**src/rtl/rgb_led_pwm_fader_pkg.sv**
```systemverilog
// Shared types and default palette for the RGB LED PWM fader.
// Palette defaults are 8-bit values; the top rescales them to PWM_BITS.
package led_pwm_pkg;

    typedef enum logic [1:0] {
        RED    = 2'd0,
        YELLOW = 2'd1,
        GREEN  = 2'd2,
        BLUE   = 2'd3
    } color_e;

    typedef enum logic {
        IDLE = 1'b0,
        FADE = 1'b1
    } fade_state_e;

    // {r,g,b}, red in the MSBs
    localparam logic [23:0] DEF_RED    = {8'd64, 8'd0,  8'd0};
    localparam logic [23:0] DEF_YELLOW = {8'd31, 8'd31, 8'd0};
    localparam logic [23:0] DEF_GREEN  = {8'd0,  8'd64, 8'd0};
    localparam logic [23:0] DEF_BLUE   = {8'd0,  8'd0,  8'd64};

endpackage

```
**src/rtl/rgb_led_pwm_fader_pwm_channel.sv**
```systemverilog
// One colour channel: current duty with jump/step update and registered PWM compare.
// With GLOBAL_DIM_EN defined the compare uses the duty shifted right by dim.
module pwm_channel #(
    parameter int PWM_BITS = 8
) (
    input  logic                clk,
    input  logic                rst,
    input  logic [PWM_BITS-1:0] pwm_cnt,
    input  logic [PWM_BITS-1:0] target,
`ifdef GLOBAL_DIM_EN
    input  logic [2:0]          dim,
`endif
    input  logic                jump,
    input  logic                step,
    output logic                led,
    output logic                at_target,
    output logic                near_target
);

    logic [PWM_BITS-1:0] cur_duty_r;
    logic [PWM_BITS-1:0] cur_nxt_s;
    logic [PWM_BITS-1:0] cmp_duty_s;
    logic [PWM_BITS:0]   cur_w_s;
    logic [PWM_BITS:0]   tgt_w_s;
    logic                led_out_r;

    assign cur_w_s     = {1'b0, cur_duty_r};
    assign tgt_w_s     = {1'b0, target};
    assign at_target   = (cur_duty_r == target);
    // Widened so a one-step difference at the range ends does not wrap
    assign near_target = at_target
                      || ((cur_w_s + {{PWM_BITS{1'b0}}, 1'b1}) == tgt_w_s)
                      || ((tgt_w_s + {{PWM_BITS{1'b0}}, 1'b1}) == cur_w_s);

`ifdef GLOBAL_DIM_EN
    assign cmp_duty_s = cur_duty_r >> dim;
`else
    assign cmp_duty_s = cur_duty_r;
`endif

    // Next duty: jump straight to target or move one step toward it
    always_comb begin
        cur_nxt_s = cur_duty_r;
        if (jump) begin
            cur_nxt_s = target;
        end else if (step) begin
            if (cur_duty_r < target) begin
                cur_nxt_s = cur_duty_r + {{(PWM_BITS-1){1'b0}}, 1'b1};
            end else if (cur_duty_r > target) begin
                cur_nxt_s = cur_duty_r - {{(PWM_BITS-1){1'b0}}, 1'b1};
            end else begin
                cur_nxt_s = cur_duty_r;
            end
        end else begin
            cur_nxt_s = cur_duty_r;
        end
    end

    // Duty register and registered comparator output
    always_ff @(posedge clk or posedge rst) begin
        if (rst) begin
            cur_duty_r <= '0;
            led_out_r  <= 1'b0;
        end else begin
            cur_duty_r <= cur_nxt_s;
            led_out_r  <= (pwm_cnt < cmp_duty_s);
        end
    end

    assign led = led_out_r;

endmodule

```
**src/rtl/rgb_led_pwm_fader.sv**
```systemverilog
// RGB LED driver with a writable 4-entry palette and optional smooth fading.
// Optional global dimming input is enabled by defining GLOBAL_DIM_EN.
module rgb_led_pwm_fader
    import led_pwm_pkg::*;
#(
    parameter int PWM_BITS = 8,
    parameter int CLK_DIV  = 64,
    parameter int FADE_DIV = 4
) (
    input  logic                  clk,
    input  logic                  rst,
    input  logic [1:0]            color,
    input  logic                  fade_en,
    input  logic                  wr_en,
    input  logic [1:0]            wr_addr,
    input  logic [3*PWM_BITS-1:0] wr_data,
`ifdef GLOBAL_DIM_EN
    input  logic [2:0]            dim,
`endif
    output logic                  led_r,
    output logic                  led_g,
    output logic                  led_b,
    output logic                  busy
);

    localparam int PRE_W  = (CLK_DIV > 1) ? $clog2(CLK_DIV) : 1;
    localparam int FADE_W = (FADE_DIV > 1) ? $clog2(FADE_DIV) : 1;
    localparam logic [PWM_BITS-1:0] CNT_MAX  = PWM_BITS'((2 ** PWM_BITS) - 2);
    localparam logic [PRE_W-1:0]    PRE_MAX  = PRE_W'(CLK_DIV - 1);
    localparam logic [FADE_W-1:0]   FADE_MAX = FADE_W'(FADE_DIV - 1);

    // v * 2^(PWM_BITS-8), valid for PWM_BITS above or below 8
    function automatic logic [PWM_BITS-1:0] scale8(input logic [7:0] v);
        logic [PWM_BITS+7:0] wide;
        wide   = {{PWM_BITS{1'b0}}, v} << PWM_BITS;
        scale8 = wide[PWM_BITS+7:8];
    endfunction

    function automatic logic [3*PWM_BITS-1:0] scale_entry(input logic [23:0] e);
        scale_entry = {scale8(e[23:16]), scale8(e[15:8]), scale8(e[7:0])};
    endfunction

    logic [PRE_W-1:0]      prescaler_r;
    logic [PWM_BITS-1:0]   pwm_cnt_r;
    logic [FADE_W-1:0]     fade_cnt_r;
    logic [FADE_W-1:0]     fade_cnt_nxt_s;
    fade_state_e           state_r;
    fade_state_e           state_nxt_s;
    logic [3*PWM_BITS-1:0] palette_r [4];
    logic [3*PWM_BITS-1:0] target_s;
    logic                  tick_s;
    logic                  period_end_s;
    logic                  jump_s;
    logic                  step_s;
    logic [2:0]            at_s;
    logic [2:0]            near_s;
    logic                  all_at_s;
    logic                  all_near_s;

    assign tick_s       = (prescaler_r == PRE_MAX);
    assign period_end_s = tick_s && (pwm_cnt_r == CNT_MAX);
    assign target_s     = palette_r[color];
    assign all_at_s     = &at_s;
    assign all_near_s   = &near_s;
    assign busy         = !all_at_s;

    // Clock prescaler producing the PWM tick
    always_ff @(posedge clk or posedge rst) begin
        if (rst) begin
            prescaler_r <= '0;
        end else if (tick_s) begin
            prescaler_r <= '0;
        end else begin
            prescaler_r <= prescaler_r + PRE_W'(1);
        end
    end

    // PWM counter, period of 2^PWM_BITS-1 ticks
    always_ff @(posedge clk or posedge rst) begin
        if (rst) begin
            pwm_cnt_r <= '0;
        end else if (tick_s) begin
            pwm_cnt_r <= (pwm_cnt_r == CNT_MAX) ? '0 : pwm_cnt_r + PWM_BITS'(1);
        end else begin
            pwm_cnt_r <= pwm_cnt_r;
        end
    end

    // Palette storage; reset restores the scaled defaults
    always_ff @(posedge clk or posedge rst) begin
        if (rst) begin
            palette_r[RED]    <= scale_entry(DEF_RED);
            palette_r[YELLOW] <= scale_entry(DEF_YELLOW);
            palette_r[GREEN]  <= scale_entry(DEF_GREEN);
            palette_r[BLUE]   <= scale_entry(DEF_BLUE);
        end else if (wr_en) begin
            palette_r[wr_addr] <= wr_data;
        end else begin
            palette_r <= palette_r;
        end
    end

    // Fade state and fade step divider
    always_ff @(posedge clk or posedge rst) begin
        if (rst) begin
            state_r    <= IDLE;
            fade_cnt_r <= '0;
        end else begin
            state_r    <= state_nxt_s;
            fade_cnt_r <= fade_cnt_nxt_s;
        end
    end

    // Next-state and jump/step decisions, all gated on period_end
    always_comb begin
        state_nxt_s    = state_r;
        fade_cnt_nxt_s = fade_cnt_r;
        jump_s         = 1'b0;
        step_s         = 1'b0;
        case (state_r)
            IDLE: begin
                if (period_end_s && !all_at_s) begin
                    if (fade_en) begin
                        state_nxt_s    = FADE;
                        fade_cnt_nxt_s = '0;
                    end else begin
                        jump_s = 1'b1;
                    end
                end else begin
                    state_nxt_s = IDLE;
                end
            end
            FADE: begin
                if (!period_end_s) begin
                    state_nxt_s = FADE;
                end else if (!fade_en) begin
                    jump_s      = 1'b1;
                    state_nxt_s = IDLE;
                end else if (fade_cnt_r == FADE_MAX) begin
                    fade_cnt_nxt_s = '0;
                    step_s         = 1'b1;
                    state_nxt_s    = all_near_s ? IDLE : FADE;
                end else begin
                    fade_cnt_nxt_s = fade_cnt_r + FADE_W'(1);
                end
            end
            default: begin
                state_nxt_s    = IDLE;
                fade_cnt_nxt_s = '0;
            end
        endcase
    end

`ifdef GLOBAL_DIM_EN
    logic [2:0] dim_r;

    // Dim level only changes at a period boundary
    always_ff @(posedge clk or posedge rst) begin
        if (rst) begin
            dim_r <= 3'd0;
        end else if (period_end_s) begin
            dim_r <= dim;
        end else begin
            dim_r <= dim_r;
        end
    end
`endif

    pwm_channel #(.PWM_BITS(PWM_BITS)) u_ch_r (
        .clk(clk), .rst(rst), .pwm_cnt(pwm_cnt_r),
        .target(target_s[3*PWM_BITS-1:2*PWM_BITS]),
`ifdef GLOBAL_DIM_EN
        .dim(dim_r),
`endif
        .jump(jump_s), .step(step_s),
        .led(led_r), .at_target(at_s[2]), .near_target(near_s[2])
    );

    pwm_channel #(.PWM_BITS(PWM_BITS)) u_ch_g (
        .clk(clk), .rst(rst), .pwm_cnt(pwm_cnt_r),
        .target(target_s[2*PWM_BITS-1:PWM_BITS]),
`ifdef GLOBAL_DIM_EN
        .dim(dim_r),
`endif
        .jump(jump_s), .step(step_s),
        .led(led_g), .at_target(at_s[1]), .near_target(near_s[1])
    );

    pwm_channel #(.PWM_BITS(PWM_BITS)) u_ch_b (
        .clk(clk), .rst(rst), .pwm_cnt(pwm_cnt_r),
        .target(target_s[PWM_BITS-1:0]),
`ifdef GLOBAL_DIM_EN
        .dim(dim_r),
`endif
        .jump(jump_s), .step(step_s),
        .led(led_b), .at_target(at_s[0]), .near_target(near_s[0])
    );

endmodule
```
**config.mk**
```make
export PLATFORM = asap7
export DESIGN_NAME = rgb_led_pwm_fader
export DESIGN_NICKNAME = d
export VERILOG_FILES = /design/src/rtl/rgb_led_pwm_fader_pkg.sv /design/src/rtl/rgb_led_pwm_fader_pwm_channel.sv /design/src/rtl/rgb_led_pwm_fader.sv
export SDC_FILE = /design/constraint.sdc
export NUM_CORES = 1
export LEC_CHECK = 0
export BUFFER_PORTS_ARGS = -buffer_cell BUFx3_ASAP7_75t_R
export CAP_MARGIN = 5
export CORE_ASPECT_RATIO = 0.75
export CORE_MARGIN = 1.2
export CORE_UTILIZATION = 62
export CORNER = TC
export DETAILED_ROUTE_END_ITERATION = 6
export GPL_TIMING_DRIVEN = 0
export PLACE_DENSITY = 0.82
export SLEW_MARGIN = 5
export SYNTH_ARGS = -nofsm -noshare
export SYNTH_HDL_FRONTEND = slang
export SYNTH_SLANG_ARGS = --single-unit
```
**constraint.sdc**
```tcl
# times in ps, capacitances in fF
create_clock -name clk -period 892 [get_ports clk]
set_input_delay 133.8 -clock clk [delete_from_list [all_inputs] [get_ports clk]]
set_output_delay 133.8 -clock clk [all_outputs]
set_load 2 [all_outputs]
```
### Yosys cells after proc, flatten, opt, wreduce, memory -nomap -nowiden

Index checks and enable logic that the tools add are counted.

* order comparisons: 12
* multipliers: 0
* bitwise operators: 3
* mux-type cells: 41
* div/mod/pow operators: 0
* add/subtract/negate cells: 15
* reduce and logical (&&, ||, !) cells: 20
* equal/unequal tests: 16
* shift operators: 0

Operator list (number)
* $mux W8: 13
* $bwmux W96: 1
* $mux W24: 3
* $add A8 B1 Y9 const B: 6
* $eq A9 B8 Y1: 6
* $bmux W24 S2: 1
* $demux W24 S2: 1
* $lt A8 B8 Y1: 6
* $add A8 B1 Y8 const B: 4
* $eq A8 B8 Y1: 3
* $gt A8 B8 Y1: 3
* $sub A8 B1 Y8 const B: 3
* $mux W1: 13
* $mux W2: 5
* $reduce_bool A3 Y1: 3
* $eq A8 B8 Y1 const B: 1
* $add A6 B1 Y6 const B: 1
* $eq A6 B6 Y1 const B: 1
* $ge A3 B3 Y1 const B: 2
* $logic_or A1 B1 Y1: 6
* $mux W6: 1
* $ne A2 B2 Y1 const B: 3
* $not A2 Y3: 2
* $reduce_and A2 Y1: 3
* 12 further kinds: 16

* bits in latches: 0
* word-level logic and storage cells: 121
* memory bits (writable): 0
* bits in registers: 140
* memories kept: 0
* output and inout port bits: 4
* bits in read-only memories: 0
* bits of input ports: 32

### Depth between registers and ports, before layout

Gate-level depths: netlist of run 1.

* depth in word-level cells: 13
* depth in mapped cells: 16
* gate-level depth less buffers: 13

### Cells and area by module

Synthesis of run 1 repeated with hierarchy kept, for this count alone.

* cells, all modules: 1137
* area, all modules: 151.034 sq um

Modules (own cells, without submodules)
* rgb_led_pwm_fader: seq. area each 42.836 sq um, instances 1, cells each 594, area an instance 84.987 sq um
* pwm_channel: seq. area each 3.412 sq um, instances 3, cells each 181, area an instance 22.016 sq um

### Worst setup path after synthesis of run 1

Ideal clock, no wire load.

* kind: input port to flip-flop
* from: input color[1]
* to: register u_ch_g.cur_duty_r[6] (netlist: u_ch_g.cmp_duty_s[6])
* data required time: 873.0 ps
* buffers on the path: 3
* setup slack: 311.4 ps
* stages: 15
* data arrival time: 561.6 ps
* setup time: 19.0 ps
* cell sequence: INVx1 BUFx2 AO211x2 AO21x1 AND4x1 AO22x1 AO221x1 BUFx3 BUFx3 FAx1 OR5x1 NOR2x1 AO21x1 AO32x1 AO21x1

* longest elaborated chain between the ends: 12
* elaborated cells between the ends (all ways): 20
* those cells by class: order compare (2); eq/ne (3); mux (8); bitwise (1); reduce/logical (6)

RTL lines
* from (decl): RTL line rgb_led_pwm_fader.sv:12 `input logic [1:0] color,`
* $not A2 Y3 (not written as such) (*): RTL line rgb_led_pwm_fader.sv:62 `assign target_s = palette_r[color];`
* $bmux W24 S2 (*): RTL line rgb_led_pwm_fader.sv:62
* $mux W24 (not written as such) (*) (2 in a row): RTL line rgb_led_pwm_fader.sv:62
* $eq A8 B8 Y1: RTL line rgb_led_pwm_fader_pwm_channel.sv:29 `assign at_target = (cur_duty_r == target);`
* $reduce_and A3 Y1: RTL line rgb_led_pwm_fader.sv:63 `assign all_at_s = &at_s;`
* $logic_not A1 Y1: RTL line rgb_led_pwm_fader.sv:122 `if (period_end_s && !all_at_s) begin`
* $logic_and A1 B1 Y1: RTL line rgb_led_pwm_fader.sv:122
* $mux W1: RTL line rgb_led_pwm_fader.sv:122
* $pmux W1 S2: RTL line rgb_led_pwm_fader.sv:120 `case (state_r)`
* $reduce_bool A3 Y1 (no source line) / $reduce_bool A2 Y1 (equally long branches)
* $reduce_and A2 Y1 (no source line)
* to (signal assigned): RTL line rgb_led_pwm_fader_pwm_channel.sv:65 `cur_duty_r <= cur_nxt_s;`
* to (decl): RTL line rgb_led_pwm_fader_pwm_channel.sv:20 `logic [PWM_BITS-1:0] cur_duty_r;`

Every way passes the cells marked *; elsewhere a longest branch is shown, timed or not. The select of a mux whose other input is x is not followed.
A chain may end at the register's enable or synchronous reset.

### Worst setup path after layout of run 1

* from: input color[0]
* to: output busy

* longest elaborated chain between the ends: 7
* elaborated cells between the ends (all ways): 9
* those cells by class: eq/ne (3); mux (3); bitwise (1); reduce/logical (2)

RTL lines
* $not A2 Y3 (not written as such) (*): RTL line rgb_led_pwm_fader.sv:62
* $bmux W24 S2 (*): RTL line rgb_led_pwm_fader.sv:62
* $mux W24 (not written as such) (*) (2 in a row): RTL line rgb_led_pwm_fader.sv:62
* $eq A8 B8 Y1: RTL line rgb_led_pwm_fader_pwm_channel.sv:29
* $reduce_and A3 Y1 (*): RTL line rgb_led_pwm_fader.sv:63
* $logic_not A1 Y1 (*): RTL line rgb_led_pwm_fader.sv:65 `assign busy = !all_at_s;`
* to (decl): RTL line rgb_led_pwm_fader.sv:23 `output logic busy`

Marks and branches as above.

==> results.env, run 1 <==
RUN_STATUS='complete, no violations'
HOLD_PATH.CLASS='reg2reg'
DIE_H_UM=15.5
HTREEDEPTH=4
DIE_WIDTH_UM=19.8
GLOBALROUTEOVERFLOWTOTAL=0
DETAIL_ROUTE.VIAS_PER_CELL=7.95
CTS.SINK_COUNT=140
GRT_USE_TOTAL_PCT=12.3
SYNTH_SEQ_CELLS=140
START_KIND='input port'
PATH_CELLS='BUFx3 > INVx2 > BUFx3 > BUFx3 > OA211x2 > OA21x2 > OR4x1 > OR3x1 > OR4x1 > NOR3x1 > INVx1 > BUFx3'
PLACEMENT.IO_BUFFERS=35
CRITPATHARRIVALTIME_PS=521
PEAKVDDDROP_mV=1.42
POST_SYNTH_NUM_CELL_TYPES=41
YOSYS.AREA.TOP_TYPE='DFFASRHQNx1_ASAP7_75t_R'
NUMCTSBUFFERS=17
GRT_SETUP_UNREPAIRED='false'
DRT_DRC_VIOLATIONS_LEFT=0
LAYOUT.CELLS.MOST_COMMON_LIST='NAND2x1_ASAP7_75t_R (159), DFFASRHQNx1_ASAP7_75t_R (140), TIEHIx1_ASAP7_75t_R (140)'
SLOWEST_CP_CELL='OR4x1_ASAP7_75t_R'
SYNTHESIS.INSTANCES=1043
WORSTSETUPPATHTYPE='in2out'
LAYOUT.NETS=1273
DIODES=0
CP.REQUIRED_PS=758
ROUTED_WIRE_LENGTH_PER_INSTANCE_UM=2.30
POST_CTS_RESIZE_COUNT=0
DRV_CAP=0
GRT_FIRST_PASS_WIRELENGTH_MM=4.83
CORE-AREA_UM2=220
CTS_BUFFER_DEPTH=2
FILL_CELLS=1152
FINAL_COMMON_CELL='NAND2x1_ASAP7_75t_R'
P_TOTAL_W=0.000584
PLACE.DETAILED.HPWL_MM=2.27
TOP_LEVEL_PORTS=36
TOP_LAYER='M5'
MAX_FREQ_GHz=1.53
FINAL_UTIL_PCT=72.4
SYNTHTOPCELLSBYAREA='DFFASRHQNx1_ASAP7_75t_R (38%), NAND2x1_ASAP7_75t_R (9.9%), OA21x2_ASAP7_75t_R (8.6%)'
SETUP_TNS_PS=0
ROUTABILITYCONGESTION=0.564
FIRST_ITER_VIOLATIONS=309
FINALHOLDWORSTSLACK_PS=57.9
FINAL-HOLD-VIOLATION-COUNT=0
DRT-M2-WL_MM=1.10
PLACEMENT_ROWS=47
DRT_FIRST_PASS_ITERS=4
CLOCK_SKEW_PS=5.91
TIGHTESTPINTRANSITION_PS=105
CTSHOLDBUFFERS=0
GRT_START_MAX_NET_PINS=55
BUFFERS_INSERTED_DURING_POST_CTS_SETUP_OPTIMIZATION=0
FINAL_MAX_SLEW_VIOL_COUNT=0
FLOORPLAN.DIE_AREA_UM2=306
START_UTIL_PCT=64.0
SYNTH-SEQ-AREA-SHARE_PCT=37.7
MIN_PERIOD_OVER_PERIOD_PCT=73.4
WORSTSETUPENDPOINTTYPE='output port'
ANTENNA_VIOLATING_NETS_POST_ROUTE=0
TIMING.CRITICAL_PATH.MODE_CELL='BUFx3_ASAP7_75t_R'
SHARE_OF_POST_ROUTE_CELLS_WITH_DRIVE_STRENGTH_ABOVE_1_PCT=35.7
SLEW_HEADROOM_PCT=67.1
POWER.DENSITY_mW_PER_MM2=3670
CLOCK_LATENCY_PS=86
AREA_DELTA_SYNTH_FINAL_PCT=13.0
POWER.STATIC_LEAKAGE_nW=116
WL_M3_MM=1.50
SYN_AREA_UM2=141
SYNTH.AVG_CELL_AREA_UM2=0.135
CP_MAX_FO=10
TIMING.CRITICAL_PATH.SLOWEST_CELL_DELAY_PS=56
FINALWIRELENGTH_MM=3.10
CLOCK-ROOT-BUFFER='BUFx4_ASAP7_75t_R'
SYNTH.TOP_CELL.AREA_SHARE_PCT=37.7
FINALWORSTPATHREQUIREDPERIOD_PS=655
ROUTE.M4.WL_UM=448
SETUP_VIOL=0
YOSYS_WARNINGS=1
CLOCK_TREE_FROM_TRITONCTS='built'
CLKSLEWWORSTSETUPHOLDPATHS_PS=15
ROUTED-VIA-COUNT=10693
VIA_COUNT_OF_THE_FIRST_GLOBAL_ROUTING_PASS=9508
[metal layers]
metal,track usage [%],vias up
M1,-,3840
M2,30.9,5937
M3,24.3,854
M4,2.91,62
M5,2.05,0
M6,0,0
M7,0,-
[metrics by stage]
step	area [µm²]	setup slack [ps]	std cells
finish	159	237	1345
floorplan	147	205	1182
detailed placement	154	224	1313
CTS	159	241	1345
global placement	153	33.4	1311
global route	159	222	1345
[worst max-delay path: cells and delay by family]
kind / cells / cell delay (ps)
simple gates: 4 / 164
buf+inv: 6 / 142
compound gates: 2 / 71
[flip-flops by register name, summed over array words and instances, names as in the netlist]
register / cells
fade_cnt_r: 2
u_ch_b.led: 1
u_ch_b.cmp_duty_s: 8
pwm_cnt_r: 8
u_ch_r.led: 1
prescaler_r: 6
u_ch_r.cmp_duty_s: 8
u_ch_g.led: 1
state_r: 1
palette_r: 96
u_ch_g.cmp_duty_s: 8
[final timing paths]
| kind | start | end | slack [ps] | cells past startpoint |
|---|---|---|---|---|
| setup / recovery | color[0] | busy | 237 | 12 |
| hold / removal | prescaler_r[0]$_DFF_PP0_ | prescaler_r[0]$_DFF_PP0_ | 58 | 0 |
| setup reg to reg | palette_r[45]$_DFFE_PP0P_ | u_ch_r.cmp_duty_s[6]$_DFFE_PP0P_ | 370 | 14 |
| hold reg to reg | prescaler_r[0]$_DFF_PP0_ | prescaler_r[0]$_DFF_PP0_ | 58 | 0 |
| max in group asynchronous | rst | palette_r[94]$_DFFE_PP1P_ | 619 | 4 |
| min in group asynchronous | rst | prescaler_r[3]$_DFF_PP0_ | 61 | 2 |
[Yosys cell counts]
master,count
NAND2x1_ASAP7_75t_R,159
DFFASRHQNx1_ASAP7_75t_R,140
OA21x2_ASAP7_75t_R,119
INVx1_ASAP7_75t_R,92
AO21x1_ASAP7_75t_R,56
BUFx2_ASAP7_75t_R,53
OA211x2_ASAP7_75t_R,51
OR3x1_ASAP7_75t_R,41
OR2x2_ASAP7_75t_R,40
XNOR2x2_ASAP7_75t_R,34
NOR2x1_ASAP7_75t_R,30
AND3x1_ASAP7_75t_R,27
MAJx2_ASAP7_75t_R,26
AND2x2_ASAP7_75t_R,23
OAI21x1_ASAP7_75t_R,21
AO32x1_ASAP7_75t_R,19
OR4x1_ASAP7_75t_R,13
AND4x1_ASAP7_75t_R,11
AO22x1_ASAP7_75t_R,11
NOR3x1_ASAP7_75t_R,10
AOI21x1_ASAP7_75t_R,8
BUFx3_ASAP7_75t_R,6
NAND3x1_ASAP7_75t_R,5
OAI22x1_ASAP7_75t_R,5
OR5x1_ASAP7_75t_R,5
XOR2x2_ASAP7_75t_R,5
AO211x2_ASAP7_75t_R,4
AO221x1_ASAP7_75t_R,4
AOI211x1_ASAP7_75t_R,4
BUFx4f_ASAP7_75t_R,4
FAx1_ASAP7_75t_R,3
AO222x2_ASAP7_75t_R,2
BUFx12f_ASAP7_75t_R,2
INVx2_ASAP7_75t_R,2
OA222x2_ASAP7_75t_R,2
AOI22x1_ASAP7_75t_R,1
BUFx6f_ASAP7_75t_R,1
NAND2x2_ASAP7_75t_R,1
OA22x2_ASAP7_75t_R,1
OA31x2_ASAP7_75t_R,1
TIEHIx1_ASAP7_75t_R,1
[layout make-up]
type                            instances  area [µm²]  area share [%]
Clock inverter                          9        1.09           0.687
Sequential cell                       140        53.1            33.3
Inverter                               94        4.18            2.63
Multi-Input combinational cell        742        78.0            49.0
Tie cell                              140        6.12            3.85
Tap cell                               94        2.74            1.72
Timing Repair Buffer                   37        3.94            2.47
Buffer                                 66        5.53            3.47
Clock buffer                           23        4.43            2.78
[logic make-up after synthesis]
kind of cell	count (synthesis)	share of synthesized area (%)
and+or+nand+nor	365	23.8
DFF	140	37.7
adders and majority gates	29	2.86
other	1	0.0311
AOI/OAI and AO/OA	309	24.3
buffers and inverters	160	6.86
xor gates and xnor gates	39	4.44
[report_power, final]
| group | internal (W) | switching [W] | total, W |
|---|---|---|---|
| registers | 0.000187 | 0.0000196 | 0.000207 |
| logic | 0.0000953 | 0.0000929 | 0.000188 |
| clock network | 0.000108 | 0.0000815 | 0.000189 |
Power figures use the tool's default switching activity.
==> run 2: changes to the inputs <==
--- a/config.mk
+++ b/config.mk
@@ -9,11 +9,11 @@
 export CAP_MARGIN = 5
 export CORE_ASPECT_RATIO = 0.75
 export CORE_MARGIN = 1.2
-export CORE_UTILIZATION = 62
+export CORE_UTILIZATION = 57
 export CORNER = TC
 export DETAILED_ROUTE_END_ITERATION = 6
 export GPL_TIMING_DRIVEN = 0
-export PLACE_DENSITY = 0.82
+export PLACE_DENSITY = 0.79
 export SLEW_MARGIN = 5
 export SYNTH_ARGS = -nofsm -noshare
 export SYNTH_HDL_FRONTEND = slang
==> constraint.sdc (replaced) <==
# times in ps, capacitances in fF
create_clock -name clk -period 535 [get_ports clk]
set_input_delay 80.25 -clock clk [delete_from_list [all_inputs] [get_ports clk]]
set_output_delay 80.25 -clock clk [all_outputs]
set_load 2 [all_outputs]
==> run 2 against run 1 <==
Net effect: flip-flop and latch count unchanged; sequential share of layout area down 0.14 points; worst hold slack worse by 50 ps; die area up 7.5%; critical path type unchanged; largest power group unchanged.
==> results.env, run 2 (synthesis results as in run 1) <==
RUN_STATUS='complete, no violations'
LAYOUT.CELLS.MOST_COMMON_LIST='NAND2x1_ASAP7_75t_R (159), DFFASRHQNx1_ASAP7_75t_R (140), TIEHIx1_ASAP7_75t_R (140)'
ROUTED-VIA-COUNT=10592  # -0.94%
CLOCK_LATENCY_PS=86  # about the same
GRT_USE_TOTAL_PCT=11.6  # -0.74 points
DRT_DRC_VIOLATIONS_LEFT=0  # unchanged
CTSHOLDBUFFERS=0  # unchanged
FILL_CELLS=1272  # +10%
GRT_SETUP_UNREPAIRED='false'
ROUTABILITYCONGESTION=0.559  # -0.82%
HOLD_PATH.CLASS='in2async'
CLOCK_SKEW_PS=5.93  # +0.0191 ps
DIE_H_UM=16.0  # +3.6%
DETAIL_ROUTE.VIAS_PER_CELL=7.82  # -1.6%
WORSTSETUPPATHTYPE='in2out'
POSTLAYOUTCELLAREA_UM2=160  # +0.41%
ROUTE.M4.WL_UM=419  # -6.5%
PLACEDINSTANCEAREA_UM2=154  # about the same
DIODES=0  # unchanged
PLACEMENT_ROWS=49  # +4.3%
DIE_WIDTH_UM=20.6  # +3.8%
START_KIND='input port'
CORE-AREA_UM2=239  # +8.8%
FINAL_COMMON_CELL='NAND2x1_ASAP7_75t_R'
FINALWIRELENGTH_MM=3.15  # +1.6%
FINAL_MAX_SLEW_VIOL_COUNT=0  # unchanged
TIGHTESTPINTRANSITION_PS=121  # +15.1 ps
GLOBALROUTEOVERFLOWTOTAL=0  # unchanged
INSTANCE_COUNT_AFTER_PLACEMENT_WITH_TAP_CELLS_INCLUDED=1317  # +0.30%
PATH_CELLS='BUFx3 > BUFx4f > BUFx4f > OA211x2 > OA21x2 > OR4x1 > OR3x1 > OR4x2 > NOR3x1 > INVx1 > BUFx3'
FINAL_UTIL_PCT=66.8  # -5.6 points
POSTLAYOUTSETUPSLACKWORST_PS=6.53  # -230 ps
FLOORPLAN.DIE_AREA_UM2=329  # +7.5%
TIMING.CRITICAL_PATH.SLOWEST_CELL_DELAY_PS=58  # +2 ps
PLACEMENT.IO_BUFFERS=35  # unchanged
TOP_LAYER='M5'
HTREEDEPTH=4  # unchanged
LARGEST_REGISTER_FF_COUNT=96  # unchanged
TOP_LEVEL_PORTS=36  # unchanged
CP.REQUIRED_PS=455  # -303 ps
MAX_FREQ_GHz=1.89
DRT_FIRST_PASS_ITERS=4  # unchanged
PLACE.DETAILED.HPWL_MM=2.28  # +0.74%
START_UTIL_PCT=58.8  # -5.2 points
WORSTSETUPENDPOINTTYPE='output port'
FIN_CELLS=1354  # +0.67%
SHARE_OF_POST_ROUTE_CELLS_WITH_DRIVE_STRENGTH_ABOVE_1_PCT=36.4  # +0.65 points
WL_M3_MM=1.50  # -0.47%
GRT_FIRST_PASS_WIRELENGTH_MM=4.94  # +2.3%
SETUP_VIOL=0  # unchanged
SLOWEST_CP_CELL='OR4x2_ASAP7_75t_R'
GRT_START_MAX_NET_PINS=52  # -5.5%
ANTENNA_VIOLATING_NETS_POST_ROUTE=0  # unchanged
CTS.SINK_COUNT=140  # unchanged
CP_MAX_FO=10  # unchanged
NUMCTSBUFFERS=17  # unchanged
CRITPATHARRIVALTIME_PS=448  # -73 ps
P_TOTAL_W=0.000962  # +65%
TOP_REGISTER='palette_r'
FIRST_ITER_VIOLATIONS=348  # +13%
SLEW_HEADROOM_PCT=62.3  # -4.7 points
MIN_PERIOD_OVER_PERIOD_PCT=98.8
VIA_COUNT_OF_THE_FIRST_GLOBAL_ROUTING_PASS=9604  # +1.0%
FINALWORSTPATHREQUIREDPERIOD_PS=528
ROUTED_WIRE_LENGTH_PER_INSTANCE_UM=2.32  # +0.94%
FINAL-HOLD-VIOLATION-COUNT=0  # unchanged
CTS_BUFFER_DEPTH=2  # unchanged
LAYOUT.NETS=1278  # +0.39%
POWER.DENSITY_mW_PER_MM2=6020  # +64%
POWER.STATIC_LEAKAGE_nW=116  # +0.44%
DRV_CAP=0  # unchanged
CLOCK_TREE_FROM_TRITONCTS='built'
DRT-M2-WL_MM=1.18  # +7.6%
CLOCK-ROOT-BUFFER='BUFx4_ASAP7_75t_R'
CLKSLEWWORSTSETUPHOLDPATHS_PS=16  # about the same
DETAILEDPLACE.WORSTSLACK_PS=-80.8  # -304 ps
PEAKVDDDROP_mV=2.30  # +62%
AREA_DELTA_SYNTH_FINAL_PCT=13.5
## run 2: cell types whose count changed in the layout (fill, tap and decap cells not counted), moves of 2 or more
cell,before,now
AO21x1_ASAP7_75t_R,56,53
BUFx3_ASAP7_75t_R,41,44
OR4x1_ASAP7_75t_R,13,11
AO21x2_ASAP7_75t_R,0,3
BUFx10_ASAP7_75t_R,20,17
INVx4_ASAP7_75t_R,3,5
INVx3_ASAP7_75t_R,2,4
OR4x2_ASAP7_75t_R,0,2
## run 2: repair_timing
| item | in CTS | in global routing |
|---|---|---|
| hold endpoints to repair | 0 | 0 |
| pin swaps | 1 | 3 |
| resized for setup | 4 | 5 |
| setup buffers | 1 | 4 |
| endpoints found under the setup margin | 1 | 5 |
## run 2: per-layer routing
layer  global-route usage (%)  up-vias
M1                          -     3850
M2                       29.1     5902
M3                       22.7      786
M4                       2.84       54
M5                       1.86        0
M6                          0        0
M7                          0        -
## run 2: critical path, delay by kind of cell
kind / cells / cell delay (ps)
and+or+nand+nor: 4 / 167
buffers and inverters: 5 / 111
AOI/OAI and AO/OA: 2 / 77
## run 2: cell type report
| type | count | area, µm² | share of cell area, % |
|---|---|---|---|
| sequential | 140 | 53.1 | 33.2 |
| inverter | 94 | 4.20 | 2.63 |
| clock inverter | 13 | 1.71 | 1.07 |
| tap | 98 | 2.86 | 1.79 |
| multi-input combinational | 742 | 78.1 | 48.9 |
| tie | 140 | 6.12 | 3.83 |
| timing repair buffer | 42 | 4.37 | 2.74 |
| buffer | 66 | 5.61 | 3.51 |
| clock buffer | 19 | 3.75 | 2.34 |
## run 2: path summary, 6_finish.rpt
| kind | from | end | slack [ps] | depth (start not counted) |
|---|---|---|---|---|
| max | color[1] | busy | 7 | 11 |
| min | rst | prescaler_r[0]$_DFF_PP0_ | 8 | 2 |
| max reg2reg | palette_r[42]$_DFFE_PP0P_ | u_ch_r.cmp_duty_s[6]$_DFFE_PP0P_ | 21 | 15 |
| min reg2reg | prescaler_r[0]$_DFF_PP0_ | prescaler_r[0]$_DFF_PP0_ | 59 | 0 |
| max in group asynchronous | rst | palette_r[68]$_DFFE_PP1P_ | 335 | 4 |
| min in group clk | wr_data[9] | palette_r[33]$_DFFE_PP0P_ | 19 | 2 |
## run 2: per-stage QoR
step | hold slack (ps) | TNS (ps)
after floorplan | 53.4 | 0
after global placement | 54.9 | -676
after detailed placement | 56.4 | -692
after CTS | 10.1 | 0
after global routing | 6.42 | 0
final | 7.84 | 0
## run 2: power by group
group / leakage (nW) / internal (W) / switching (W)
combinational: 83.1 / 0.000161 / 0.000156
clock: 7.17 / 0.000158 / 0.000142
sequential: 25.9 / 0.000312 / 0.0000324
